$ cat src/rtl/truth_table_scanner_if.sv
// Signal bundle between a truth-table scanner and whoever supplies the
// expected mask, the start pulse and the response of the block under scan.
interface truth_table_scanner_if;
    logic        start;
    logic        dut_out;
    logic [15:0] expected;
    logic [3:0]  vec;
    logic        busy;
    logic        done;
    logic [15:0] table_out;
    logic        pass;
    logic [4:0]  mismatch_count;
    logic [3:0]  first_fail;

    // Controller / stimulus side
    modport master (
        output start, dut_out, expected,
        input  vec, busy, done, table_out, pass, mismatch_count, first_fail
    );

    // Scanner side
    modport slave (
        input  start, dut_out, expected,
        output vec, busy, done, table_out, pass, mismatch_count, first_fail
    );
endinterface

$ cat src/rtl/truth_table_scanner.sv
// Walks a 4-input function block through all 16 input vectors, captures
// its (optionally registered) response and grades it against an expected
// truth table: pass flag, mismatch count and lowest failing minterm.
module truth_table_scanner #(
    parameter int unsigned LATENCY = 1
) (
    input  logic                  clk,
    input  logic                  clr_n,
    truth_table_scanner_if.slave  bus
);

    localparam int unsigned D  = LATENCY + 1;
    localparam int unsigned IW = 4 * D;

    typedef enum logic [1:0] {IDLE, DRIVE, DRAIN, DONE} state_t;

    state_t          state_q, state_d;
    logic   [3:0]    vec_q;
    logic   [15:0]   table_q;
    logic            pass_q;
    logic   [4:0]    mismatch_q;
    logic   [3:0]    first_fail_q;

    // Capture pipeline: valid bits and the vector index each response belongs to,
    // newest entry in the low slot, oldest (about to be captured) in the top slot.
    logic   [D-1:0]  pipe_v;
    logic   [IW-1:0] pipe_idx;

    logic            load_v;
    logic   [3:0]    load_idx;
    logic            start_scan;
    logic            cap_v;
    logic   [3:0]    cap_k;
    logic            cap_miss;
    logic   [4:0]    mm_next;
    logic            finish;

    assign cap_v    = pipe_v[D-1];
    assign cap_k    = pipe_idx[IW-1 -: 4];
    assign cap_miss = cap_v && (bus.dut_out != bus.expected[cap_k]);
    assign mm_next  = mismatch_q + 5'(cap_miss);
    assign finish   = (state_q == DRAIN) && cap_v && (cap_k == 4'd15);

    // State register
    always_ff @(posedge clk or negedge clr_n) begin
        if (!clr_n) state_q <= IDLE;
        else        state_q <= state_d;
    end

    // Next-state and vector issue control
    always_comb begin
        state_d    = state_q;
        load_v     = 1'b0;
        load_idx   = 4'd0;
        start_scan = 1'b0;
        unique case (state_q)
            IDLE, DONE: begin
                if (bus.start) begin
                    state_d    = DRIVE;
                    load_v     = 1'b1;
                    start_scan = 1'b1;
                end
            end
            DRIVE: begin
                load_v   = 1'b1;
                load_idx = vec_q + 4'd1;
                if (vec_q == 4'd14) state_d = DRAIN;
            end
            DRAIN: begin
                if (finish) state_d = DONE;
            end
            default: state_d = IDLE;
        endcase
    end

    // Vector counter, capture pipeline and result accumulation
    always_ff @(posedge clk or negedge clr_n) begin
        if (!clr_n) begin
            pipe_v       <= '0;
            pipe_idx     <= '0;
            vec_q        <= '0;
            table_q      <= '0;
            pass_q       <= 1'b0;
            mismatch_q   <= '0;
            first_fail_q <= '0;
        end else begin
            pipe_v   <= (pipe_v << 1) | D'(load_v);
            pipe_idx <= (pipe_idx << 4) | IW'(load_idx);
            if (start_scan) begin
                vec_q        <= '0;
                table_q      <= '0;
                pass_q       <= 1'b0;
                mismatch_q   <= '0;
                first_fail_q <= '0;
            end else begin
                if (state_q == DRIVE) vec_q <= load_idx;
                if (cap_v) begin
                    table_q[cap_k] <= bus.dut_out;
                    mismatch_q     <= mm_next;
                    // A zero count before this capture means no earlier miss in this scan.
                    if (cap_miss && (mismatch_q == 5'd0)) first_fail_q <= cap_k;
                end
                if (finish) pass_q <= (mm_next == 5'd0);
            end
        end
    end

    assign bus.vec            = vec_q;
    assign bus.busy           = (state_q == DRIVE) || (state_q == DRAIN);
    assign bus.done           = (state_q == DONE);
    assign bus.table_out      = table_q;
    assign bus.pass           = pass_q;
    assign bus.mismatch_count = mismatch_q;
    assign bus.first_fail     = first_fail_q;

endmodule

$ cat src/flat_wrapper.sv
// flat-port wrapper written by rule: the top's interface ports become plain ports
module truth_table_scanner_flat 
#(
    parameter int unsigned LATENCY = 1
)
  (clk, clr_n, bus_start, bus_dut_out, bus_expected, bus_vec, bus_busy, bus_done, bus_table_out, bus_pass, bus_mismatch_count, bus_first_fail);
  truth_table_scanner_if bus_i ();
  input  logic clk;
  input  logic clr_n;
  input wire logic [$bits(bus_i.start)-1:0] bus_start;
  input wire logic [$bits(bus_i.dut_out)-1:0] bus_dut_out;
  input wire logic [$bits(bus_i.expected)-1:0] bus_expected;
  output wire logic [$bits(bus_i.vec)-1:0] bus_vec;
  output wire logic [$bits(bus_i.busy)-1:0] bus_busy;
  output wire logic [$bits(bus_i.done)-1:0] bus_done;
  output wire logic [$bits(bus_i.table_out)-1:0] bus_table_out;
  output wire logic [$bits(bus_i.pass)-1:0] bus_pass;
  output wire logic [$bits(bus_i.mismatch_count)-1:0] bus_mismatch_count;
  output wire logic [$bits(bus_i.first_fail)-1:0] bus_first_fail;
  assign bus_i.start = bus_start;
  assign bus_i.dut_out = bus_dut_out;
  assign bus_i.expected = bus_expected;
  assign bus_vec = bus_i.vec;
  assign bus_busy = bus_i.busy;
  assign bus_done = bus_i.done;
  assign bus_table_out = bus_i.table_out;
  assign bus_pass = bus_i.pass;
  assign bus_mismatch_count = bus_i.mismatch_count;
  assign bus_first_fail = bus_i.first_fail;
  truth_table_scanner #(.LATENCY(LATENCY)) u_core (.clk(clk), .clr_n(clr_n), .bus(bus_i));
endmodule
$ cat config.mk
export PLATFORM = asap7
export DESIGN_NAME = truth_table_scanner_flat
export DESIGN_NICKNAME = d
export VERILOG_FILES = /design/src/rtl/truth_table_scanner_if.sv /design/src/rtl/truth_table_scanner.sv /design/src/flat_wrapper.sv
export SDC_FILE = /design/constraint.sdc
export NUM_CORES = 1
export LEC_CHECK = 0
export BUFFER_PORTS_ARGS = -buffer_cell BUFx2_ASAP7_75t_R
export CAP_MARGIN = 40
export CORE_MARGIN = 1.5
export CORE_UTILIZATION = 35
export CORNER = WC
export DETAILED_ROUTE_END_ITERATION = 10
export PLACE_DENSITY = 0.61
export RECOVER_POWER = 25
export SLEW_MARGIN = 20
export SYNTH_ARGS = -nofsm -noshare
export SYNTH_HDL_FRONTEND = slang
export SYNTH_SLANG_ARGS = --single-unit
$ cat constraint.sdc
# times in ps, capacitances in fF
create_clock -name clk -period 455 [get_ports clk]
set_input_delay 45.5 -clock clk [delete_from_list [all_inputs] [get_ports clk]]
set_output_delay 45.5 -clock clk [all_outputs]
set_load 1 [all_outputs]
# Yosys cells after proc, flatten, opt, wreduce, memory -nomap -nowiden
# Index checks and enable logic that the tools add are counted.
# W data, S select, Z words.
# classes
n_eq_ne	9
mux	24
n_lt_le_gt_ge	2
n_reduce_logical	16
n_addsub	2
n_bitwise	2
# ops
cell	n
$mux W16	2
$mux W4	6
$bwmux W16	1
$logic_not A5 Y1	2
$mux W5	2
$eq A4 B4 Y1 const B	2
$or A8 B4 Y8	1
$reduce_bool A2 Y1	4
$mux W1	6
$mux W2	3
$pmux W2 S3	1
$add A5 B1 Y5	1
$logic_and A1 B1 Y1	5
$lt A4 B5 Y1 const B	1
$add A4 B1 Y4 const B	1
$bmux W1 S4	1
$demux W1 S4	1
$eq A2 B2 Y1 const B	2
$ge A4 B1 Y1 const B	1
$ne A2 B1 Y1 const B	2
$reduce_and A3 Y1	1
$eq A2 B1 Y1 const B	1
$logic_not A2 Y1	1
$ne A2 B2 Y1 const B	1
6 further kinds	6
# word_totals
in_bits	20
regBits	42
wordCells	63

# Depth between registers and ports, before layout
# Gate-level depths: netlist of the first run.
# depth
ltp_word	8
mapped_depth	11

# Worst setup path after synthesis of the first run
# Ideal clock, no wire load.
# synth_timing
kind	register to register
start	register u_core.pipe_idx[5]
end	register u_core.first_fail_q[0], in the netlist u_core.bus.first_fail[0]
synth_period_minus_slack_ps	508.9
t_required_ps	422.5
path_stages_with_launch	12
path_slack_ps	-53.9
t_arrival_ps	476.5
setup_time_ps	32.5
cell_sequence	DFFASRHQNx1 INVx3 BUFx12f NAND2x1 AO33x2 OR3x1 AO21x2 AO21x1 BUFx6f NAND2x1 OA211x2 BUFx6f
# synth_between
elab_chain_len	7
# synth_lines
element	line	source
start: declaration	truth_table_scanner.sv:27	logic [IW-1:0] pipe_idx;
start signal: assignment	truth_table_scanner.sv:88	pipe_idx <= (pipe_idx << 4) | IW'(load_idx);
$bmux W1 S4	truth_table_scanner.sv:40	assign cap_miss = cap_v && (bus.dut_out != bus.expected[cap_k]);
$mux W1 (implied by the code)	truth_table_scanner.sv:40	
$ne A1 B1 Y1	truth_table_scanner.sv:40	
$logic_and A1 B1 Y1	truth_table_scanner.sv:40	
$logic_and A1 B1 Y1	truth_table_scanner.sv:101	if (cap_miss && (mismatch_q == 5'd0)) first_fail_q <= cap_k;
$reduce_bool A2 Y1 (no line)	n/a	
$reduce_and A2 Y1 (no line)	n/a	
end signal: assignment	truth_table_scanner.sv:101	
end: declaration	truth_table_scanner.sv:22	logic [3:0] first_fail_q;
# Every way passes these cells. The select of a mux whose other input is x is not followed.
# A chain may end at the register's enable or synchronous reset.

# Worst setup path in the final report of the first run
# layout_timing
start	register u_core.pipe_idx[4]
end	register u_core.mismatch_q[4], in the netlist u_core.bus.mismatch_count[4]
# layout_between
elab_chain_len	7
# layout_lines
element	line	source
$bmux W1 S4	truth_table_scanner.sv:40	
$mux W1 (implied by the code)	truth_table_scanner.sv:40	
$ne A1 B1 Y1	truth_table_scanner.sv:40	
$logic_and A1 B1 Y1	truth_table_scanner.sv:40	
$add A5 B1 Y5	truth_table_scanner.sv:41	assign mm_next = mismatch_q + 5'(cap_miss);
$mux W5	truth_table_scanner.sv:97	if (cap_v) begin
$mux W5	truth_table_scanner.sv:89	if (start_scan) begin
end signal: assignment	truth_table_scanner.sv:99	mismatch_q <= mm_next;
end: declaration	truth_table_scanner.sv:21	logic [4:0] mismatch_q;
# Every way passes these cells. The select of a mux whose other input is x is not followed.

==> results_dict.tcl, run 1 <==
set metrics [dict create \
    status "finished, violations left" \
    violations "setup timing" \
    fin_area_um2 42.4 \
    slew_viol_final 0 \
    cts.htree.levels 2 \
    setup_viol 10 \
    cp-end-kind "register" \
    crit_buf_inv 0 \
    dieHeight_um 12.9 \
    dp_slack_ps -34.2 \
    grtUsageTotal 0.0489 \
    critPathMaxStageDelay_ps 130 \
    clk_pin_slew_ps 60 \
    wl_m2_um 242 \
    drtAntennaViolNets 0 \
    yosys.area_share.adder 0 \
    dp_hpwl_um 517 \
    final_nets 374 \
    fin_crit_ps 491 \
    drt_iter0_drc 81 \
    pin_count 52 \
    hold_viol 0 \
    cts_buffer_depth 2 \
    rr_endpoint "u_core.bus.mismatch_count[4]$_DFFE_PN0P_" \
    cts-buffers-inserted 5 \
    p_total_uw 495 \
    yosys.area.top_type "DFFASRHQNx1" \
    fill_cells 531 \
    yosys-top-cells-area "DFFASRHQNx1 (46%), NAND2x1 (8.2%), INVx1 (5.9%)" \
    rr_startpoint "u_core.pipe_idx[4]$_DFF_PN0_" \
    rrSetupSlack_ps -36 \
    first_global_vias 2345 \
    wire_per_inst_um 1.54 \
    cp-endpoint "u_core.bus.mismatch_count[4]$_DFFE_PN0P_" \
    slew_headroom 0.449 \
    yosysMostFrequentCell "INVx1" \
    dieWidth_um 12.9 \
    cp.depth 7 \
    path_max_fanout 5 \
    cts_tree "built" \
    synthArstFlopShare 1.00 \
    hold_ws_ps 5.88 \
    num_antenna_cells 0 \
    skew_ps 7.91 \
    p_leak_nw 392 \
    cp_top_family "compound AO/OA/AOI/OAI gates" \
    rsz0062_at_grt "yes" \
    crit_arrival_ps 546 \
    r2r_cells 7 \
    firstDrtPassIters 2 \
    wl_m3_um 323 \
    drc 0 \
    avgSynthCellArea_um2 0.135 \
    maxCapViolCount 0 \
    synth_compound_area_frac 0.156 \
    clock.fmax_ghz 2.04 \
    yosysTopAreaCellShare 0.464 \
    synth_common_cells "INVx1 (46), DFFASRHQNx1 (42), NAND2x1 (32)" \
    place_area_um2 41.2 \
    tightestPinTransition_ps 176 \
    synth_area_um2 34.3 \
    ys_warn_count 1 \
    gr-total-overflow 0 \
    synthFlopType "DFFASRHQNx1" \
    top_layer "M5" \
    yosysSeqAreaShare 0.464 \
    start_kind "register" \
    syn2layout_area_growth_pct 23.6 \
    gp_congestion 0.502 \
    synth_comb_area_leader "simple AND/OR/NAND/NOR gates" \
    cts.sinks 42 \
    regArea_um2 15.9 \
    dr_wl_m4_um 64 \
    utilization 0.442 \
    layout_setup_ws_ps -36.2 \
    critPathLaunch "u_core.pipe_idx[4]$_DFF_PN0_" \
    multi_input_area_um2 14.2 \
    drt_wl_total_um 658 \
    dieArea_um2 167 \
    p_per_area_nw_per_um2 11700 \
    rows 36 \
    cts-root-buf "BUFx2" \
    path_class "reg2reg" \
    grt_max_degree 27 \
    vias_per_cell 5.75 \
    irDropWorstVdd_v 0.00330 \
    cp.required_ps 510 \
    dr_total_vias 2457 \
    yosysUniqueCellTypes 28 \
    final_layout_size_suffix_gt1_frac 0.332 \
    hold_class "in2async" \
    finalCritPeriodShare 1.08 \
    synthCells 255 \
    crit_slowest_cell "DFFASRHQNx1" \
    synth_xor_area_frac 0.0187 \
    synth-seq-cells 42 \
    start_util 0.357 \
    fp.coreArea_um2 96.1 \
    crit_chain "AND2x2 -> AO33x2 -> OR3x1 -> AO21x2 -> AO21x2 -> XNOR2x2 -> AND2x2" \
    grt_pass1_wl_um 1070 \
    port_buffers 51 \
    clk_latency_ps 81 \
    synth_simple_gate_area_frac 0.232 \
]
[registers in the layout (all words and copies together), names as in the netlist]
| name | flops |
|---|---|
| u_core.bus.vec | 4 |
| u_core.state_q | 2 |
| u_core.bus.mismatch_count | 5 |
| u_core.bus.pass | 1 |
| u_core.pipe_idx | 8 |
| u_core.bus.first_fail | 4 |
| u_core.pipe_v | 2 |
| u_core.bus.table_out | 16 |
[report_power, final]
| group | internal [mW] | switching, mW |
|---|---|---|
| registers | 0.135 | 0.0301 |
| clock network | 0.0228 | 0.0278 |
| logic | 0.144 | 0.135 |
| total | 0.302 | 0.192 |
[how the worst min path moves through the flow]
stage,start,depth (start not counted),slack (ps),endpoint
2_1_floorplan,clr_n,0,17,u_core.bus.first_fail[0]$_DFFE_PN0P_
3_3_place_gp,u_core.pipe_idx[2]$_DFF_PN0_,1,67,u_core.pipe_idx[6]$_DFF_PN0_
3_5_place_dp,u_core.pipe_idx[3]$_DFF_PN0_,1,69,u_core.pipe_idx[7]$_DFF_PN0_
4_1_cts,clr_n,2,9,u_core.bus.table_out[6]$_DFFE_PN0P_
5_1_grt,clr_n,2,10,u_core.bus.table_out[9]$_DFFE_PN0P_
6_report,clr_n,2,6,u_core.bus.table_out[9]$_DFFE_PN0P_
[worst register-to-register path, stage by stage, from the launching register on]
cell         delay (ps)
DFFASRHQNx1         130
AND2x2               50
AO33x2               68
OR3x1                47
AO21x2               47
AO21x2               50
XNOR2x2              46
AND2x2               28
[cells by family (layout without fill, tap and decap cells)]
| group | Yosys count | in the layout |
|---|---|---|
| AND/OR/NAND/NOR | 90 | 90 |
| buffers and inverters | 70 | 129 |
| AO/OA/AOI/OAI | 48 | 48 |
| flip-flops | 42 | 42 |
| XOR/XNOR | 4 | 4 |
| other | 1 | 42 |
[per-layer routing]
| layer | up-vias | GRT usage |
|---|---|---|
| M1 | 969 | - |
| M2 | 1325 | 0.105 |
| M3 | 129 | 0.0978 |
| M4 | 34 | 0.0208 |
| M5 | 0 | 0.0158 |
| M6 | 0 | 0 |
| M7 | - | 0 |
[timing repair]
item | 4_1_cts | 5_1_grt
gates resized for setup | 7 | 1
endpoints found under the setup margin | 10 | 10
pin swaps | 7 | 0
hold buffers | 2 | 0
setup buffers | 0 | 0
endpoints found under the hold margin | 27 | 0
[stage by stage]
step	cells	TNS [ps]
after CTS	427	-263
after global routing	427	-388
after floorplan	296	-296
final	427	-266
after global placement	417	-238
after detailed placement	417	-270
[placed cells by master (no fill, tap or decap), drive strengths merged]
cell type   n
OA21        3
TIEHI      42
AO21       14
OAI21      12
AOI22       1
BUF        80
DFFASRHQN  42
XNOR2       3
INV        49
AO33        4
AND2        7
NOR2        6
NAND2      32
AND3       21
OAI22       1
AND5        1
OR5         2
XOR2        1
OA211       9
OR3        19
AOI21       4
OR2         2
[cell type report]
type / count / share of cell area
Clock inverter: 1 / 0.00206
Clock buffer: 7 / 0.0175
Sequential cell: 42 / 0.375
Inverter: 48 / 0.0505
Timing Repair Buffer: 73 / 0.128
Tap cell: 72 / 0.0495
Multi-Input combinational cell: 142 / 0.334
Tie cell: 42 / 0.0433
(Power assumes the default switching activity.)
==> run 2, diff against run 1 <==
Settings changed: CORE_ASPECT_RATIO set to 0.6.
==> run 2 against run 1 <==
Net effect: the run still ends with setup timing unresolved; highest routed layer unchanged; critical path depth up 1; clock power rose by 14%; wire length rose by 13%; global-route usage rose by 0.51 points; clock-buffer cell count unchanged; die area up 1.2%; core utilization rose by 1.0 points; sequential share of layout area is 0.38 points higher.
==> results_dict.tcl, run 2 (synthesis gave the netlist of run 1 again) <==
set metrics [dict create \
    utilization 0.452 \
    crit_buf_inv 1 \
    dp_slack_ps -39.1 \
    clock.fmax_ghz 2.03 \
    rr_startpoint "u_core.pipe_idx[5]$_DFF_PN0_" \
    fin_crit_ps 492 \
    gr-total-overflow 0 \
    final_cell_mix "BUFx2 (70), INVx1 (46), DFFASRHQNx1 (42), TIEHIx1 (42), NAND2x1 (30)" \
    crit_path_frequent_cell "AO21x2" \
    cp_top_family "compound AO/OA/AOI/OAI gates" \
    slew_viol_final 0 \
    p_leak_nw 393 \
    rr_endpoint "u_core.bus.mismatch_count[4]$_DFFE_PN0P_" \
    violations "setup timing" \
    dieHeight_um 10.7 \
    port_buffers 51 \
    final_nets 374 \
    drc 0 \
    hold_viol 0 \
    path_class "reg2reg" \
    final_layout_size_suffix_gt1_frac 0.332 \
    rows 27 \
    slew_headroom 0.500 \
    syn2layout_area_growth_pct 22.3 \
    hold_class "in2async" \
    irDropWorstVdd_v 0.00255 \
    stdcell_count 409 \
    num_antenna_cells 0 \
    drt_wl_total_um 746 \
    first_global_vias 2226 \
    grt_pass1_wl_um 1150 \
    firstDrtPassIters 3 \
    cp.required_ps 509 \
    rrSetupSlack_ps -37 \
    crit_slowest_cell "DFFASRHQNx1" \
    place_area_um2 40.6 \
    crit_chain "INVx3 -> NAND2x1 -> AO33x2 -> OR3x1 -> AO21x2 -> AO21x2 -> XNOR2x2 -> AND2x2" \
    dp_hpwl_um 578 \
    skew_ps 5.96 \
    setup_viol 10 \
    grt_max_degree 24 \
    cts_tree "built" \
    cts.sinks 42 \
    critPathMaxStageDelay_ps 112 \
    vias_per_cell 6.23 \
    cp-end-kind "register" \
    drtAntennaViolNets 0 \
    fin_area_um2 42.0 \
    rsz0062_at_grt "yes" \
    r2r_cells 8 \
    final_common_cell "BUFx2" \
    clk_pin_slew_ps 38 \
    gp_congestion 0.531 \
    dp_cells 397 \
    status "finished, violations left" \
    cts-root-buf "BUFx4" \
    tightestPinTransition_ps 160 \
    dieArea_um2 168 \
    pin_count 52 \
    path_max_fanout 9 \
    start_kind "register" \
    wire_per_inst_um 1.82 \
    finalCritPeriodShare 1.08 \
    grtUsageTotal 0.0540 \
    crit_arrival_ps 546 \
    hold_ws_ps 5.94 \
    layout_setup_ws_ps -36.8 \
    drt_iter0_drc 108 \
    maxCapViolCount 0 \
    start_util 0.370 \
    cts-buffers-inserted 5 \
    dieWidth_um 15.8 \
    largest_register_ffs 16 \
    cts.htree.levels 2 \
    clk_latency_ps 82 \
    fp.coreArea_um2 92.9 \
    cts_buffer_depth 2 \
    fill_cells 507 \
    p_per_area_nw_per_um2 12000 \
    dr_total_vias 2547 \
]
==> run 2: worst reg2reg max path, stage by stage (launching register included) <==
cell and delay, ps:
DFFASRHQNx1 112, INVx3 43, NAND2x1 19, AO33x2 67, OR3x1 47, AO21x2 49, AO21x2 52, XNOR2x2 47
AND2x2 28
==> run 2: layout make-up <==
type,count,area [µm²],area share
tie cells,42,1.84,0.0437
clock inverters,1,0.0875,0.00208
well taps,54,1.57,0.0375
repair buffers,73,5.45,0.130
clock buffers,7,0.889,0.0212
multi-input cells,142,14.1,0.336
inverters,48,2.14,0.0510
flip-flops and latches,42,15.9,0.379
==> run 2: what timing repair did <==
item | CTS | global route
resized for setup | 1 | 3
pin swaps | 0 | 4
setup buffers | 0 | 2
hold buffers | 1 | 1
hold endpoints to repair | 22 | 1
setup endpoints to repair | 10 | 10
==> run 2: worst max-delay path by stage <==
stage,from,to,cells past startpoint
after CTS,u_core.pipe_idx[5]$_DFF_PN0_,u_core.bus.mismatch_count[0]$_DFFE_PN0P_,8
after global routing,u_core.pipe_idx[5]$_DFF_PN0_,u_core.bus.mismatch_count[4]$_DFFE_PN0P_,8
after detailed placement,u_core.pipe_idx[5]$_DFF_PN0_,u_core.bus.first_fail[2]$_DFFE_PN0P_,8
final,u_core.pipe_idx[5]$_DFF_PN0_,u_core.bus.mismatch_count[4]$_DFFE_PN0P_,8
after global placement,u_core.pipe_idx[5]$_DFF_PN0_,u_core.bus.first_fail[3]$_DFFE_PN0P_,8
after floorplan,u_core.pipe_idx[5]$_DFF_PN0_,u_core.bus.first_fail[0]$_DFFE_PN0P_,11
==> run 2: power by group <==
| part | switching [mW] | total, mW | internal, mW | leakage, nW |
|---|---|---|---|---|
| clock network | 0.0281 | 0.0575 | 0.0294 | 17.2 |
| logic | 0.137 | 0.279 | 0.142 | 281 |
| registers | 0.0315 | 0.167 | 0.135 | 94.6 |
==> run 2: layer usage <==
metal,routed length (µm),global-route usage,up-vias
M1,-,-,969
M2,360,0.149,1413
M7,0,0,-
M6,0,0,0
M5,15,0.0110,0
M3,292,0.0832,141
M4,78,0.0234,24
==> run 2: metrics by stage <==
| step | total power, mW | setup TNS [ps] |
|---|---|---|
| floorplan | 0.403 | -296 |
| global placement | 0.443 | -276 |
| detailed placement | 0.445 | -302 |
| CTS | 0.503 | -280 |
| global route | 0.526 | -324 |
| finish | 0.503 | -229 |
==> run 3, diff against run 2 <==
Settings changed: RECOVER_POWER 25 to 50.
==> run 3 against run 2 <==
Net effect: the flow still finishes with violations (setup timing); sequential share of layout area about the same; worst setup slack better by 0.16 ps; flip-flop and latch count stayed put; global-route usage unchanged; clock power about the same; non-clock buffer count unchanged; clock skew rose by 0.11 ps; wire length did not move; critical path type unchanged; highest routed layer unchanged.
==> results_dict.tcl, run 3 (synthesis gave the netlist of run 1 again) <==
set metrics [dict create \
    start_util 0.370 \
    drt_wl_total_um 746 \
    cp-end-kind "register" \
    dieWidth_um 15.8 \
    dr_total_vias 2550 \
    firstDrtPassIters 3 \
    cts-root-buf "BUFx4" \
    path_class "reg2reg" \
    rr_endpoint "u_core.bus.mismatch_count[4]$_DFFE_PN0P_" \
    hold_viol 0 \
    final_common_cell "BUFx2" \
    cts.sinks 42 \
    dp_slack_ps -39.1 \
    irDropWorstVdd_v 0.00255 \
    grt_max_degree 24 \
    num_antenna_cells 0 \
    hold_ws_ps 6.28 \
    fp.coreArea_um2 92.9 \
    p_per_area_nw_per_um2 12000 \
    setup_tns_ps -228 \
    start_kind "register" \
    hold_class "in2async" \
    final_layout_size_suffix_gt1_frac 0.332 \
    syn2layout_area_growth_pct 22.3 \
    grtUsageTotal 0.0540 \
    share_comb_of_total_power 0.554 \
    cts.htree.levels 2 \
    final_nets 374 \
    status "finished, violations left" \
    dieArea_um2 168 \
    path_max_fanout 9 \
    regArea_um2 15.9 \
    crit_arrival_ps 545 \
    drtAntennaViolNets 0 \
    drc 0 \
    drt_iter0_drc 112 \
    tightestPinTransition_ps 160 \
    skew_ps 6.07 \
    rr_startpoint "u_core.pipe_idx[5]$_DFF_PN0_" \
    p_int_uw 306 \
    dp_hpwl_um 578 \
    slew_headroom 0.500 \
    p_leak_nw 392 \
    finalCritPeriodShare 1.08 \
    rsz0062_at_grt "yes" \
    swShare 0.391 \
    wire_per_inst_um 1.82 \
    first_global_vias 2226 \
    maxCapViolCount 0 \
    cts_tree "built" \
    slew_viol_final 0 \
    cp.required_ps 509 \
    rrSetupSlack_ps -37 \
    setup_viol 10 \
    r2r_cells 8 \
    gp_congestion 0.531 \
    largest_register_ffs 16 \
    dieHeight_um 10.7 \
    pin_count 52 \
    clkPwrFrac 0.114 \
    power_frac_seq 0.331 \
    gr-total-overflow 0 \
    clock.fmax_ghz 2.03 \
    rows 27 \
    fin_crit_ps 492 \
    clk_latency_ps 82 \
    port_buffers 51 \
    fill_cells 507 \
    layout_setup_ws_ps -36.6 \
    grt_pass1_wl_um 1150 \
    final_cell_mix "BUFx2 (71), INVx1 (46), DFFASRHQNx1 (42), TIEHIx1 (42), NAND2x1 (30)" \
    clk_pin_slew_ps 38 \
    power.switching_uw 197 \
    violations "setup timing" \
    multi_input_area_um2 14.1 \
    cts_buffer_depth 2 \
    cts-buffers-inserted 5 \
    vias_per_cell 6.23 \
]
-- run 3: changes by cell type in the layout (fill, tap and decap cells not counted) --
cell / before / now
BUFx2: 70 / 71
BUFx3: 1 / 0
-- run 3: layer usage --
metal	track usage	routed length [µm]
M2	0.149	361
M3	0.0832	291
M4	0.0234	77
M5	0.0110	15
M6	0	0
M7	0	0
-- run 3: layout make-up --
cell class                      instances  area share
Timing Repair Buffer                   73       0.130
Clock buffer                            7      0.0212
Clock inverter                          1     0.00208
Inverter                               48      0.0510
Tap cell                               54      0.0375
Multi-Input combinational cell        142       0.336
Sequential cell                        42       0.379
Tie cell                               42      0.0438
-- run 3: worst max path at each step --
| stage | from | endpoint | slack [ps] | depth (start not counted) |
|---|---|---|---|---|
| after CTS | u_core.pipe_idx[5]$_DFF_PN0_ | u_core.bus.mismatch_count[0]$_DFFE_PN0P_ | -36 | 8 |
| final | u_core.pipe_idx[5]$_DFF_PN0_ | u_core.bus.mismatch_count[4]$_DFFE_PN0P_ | -37 | 8 |
| after detailed placement | u_core.pipe_idx[5]$_DFF_PN0_ | u_core.bus.first_fail[2]$_DFFE_PN0P_ | -39 | 8 |
| after global placement | u_core.pipe_idx[5]$_DFF_PN0_ | u_core.bus.first_fail[3]$_DFFE_PN0P_ | -33 | 8 |
| after global routing | u_core.pipe_idx[5]$_DFF_PN0_ | u_core.bus.mismatch_count[4]$_DFFE_PN0P_ | -43 | 8 |
| after floorplan | u_core.pipe_idx[5]$_DFF_PN0_ | u_core.bus.first_fail[0]$_DFFE_PN0P_ | -52 | 11 |
-- run 3: power groups by stage --
stage / Sequential, mW / Clock (mW) / Combinational [mW]
after floorplan: 0.163 / 0 / 0.240
after global placement: 0.168 / 0 / 0.274
after detailed placement: 0.169 / 0 / 0.276
after CTS: 0.167 / 0.0585 / 0.277
after global routing: 0.170 / 0.0614 / 0.295
final: 0.167 / 0.0575 / 0.279
-- run 3: metrics by stage --
stage | utilization | instances | power, mW | instance area (µm²)
3_3_place_gp | 0.437 | 397 | 0.443 | 40.6
5_1_grt | 0.452 | 409 | 0.526 | 42.0
3_5_place_dp | 0.437 | 397 | 0.445 | 40.6
6_report | 0.452 | 409 | 0.503 | 42.0
2_1_floorplan | - | 296 | 0.403 | 36.2
4_1_cts | 0.449 | 406 | 0.503 | 41.7
-- run 3: timing repair --
action | in CTS | in global routing
setup endpoints to repair | 10 | 10
setup buffers | 0 | 2
pin swaps | 0 | 4
endpoints found under the hold margin | 22 | 1
hold buffers | 1 | 1
gates resized for setup | 1 | 3
-- run 3: critical path, stage by stage, from the launching register on --
cell and delay, ps:
DFFASRHQNx1 112, INVx3 43, NAND2x1 19, AO33x2 67, OR3x1 47, AO21x2 49
AO21x2 51, XNOR2x2 46, AND2x2 28
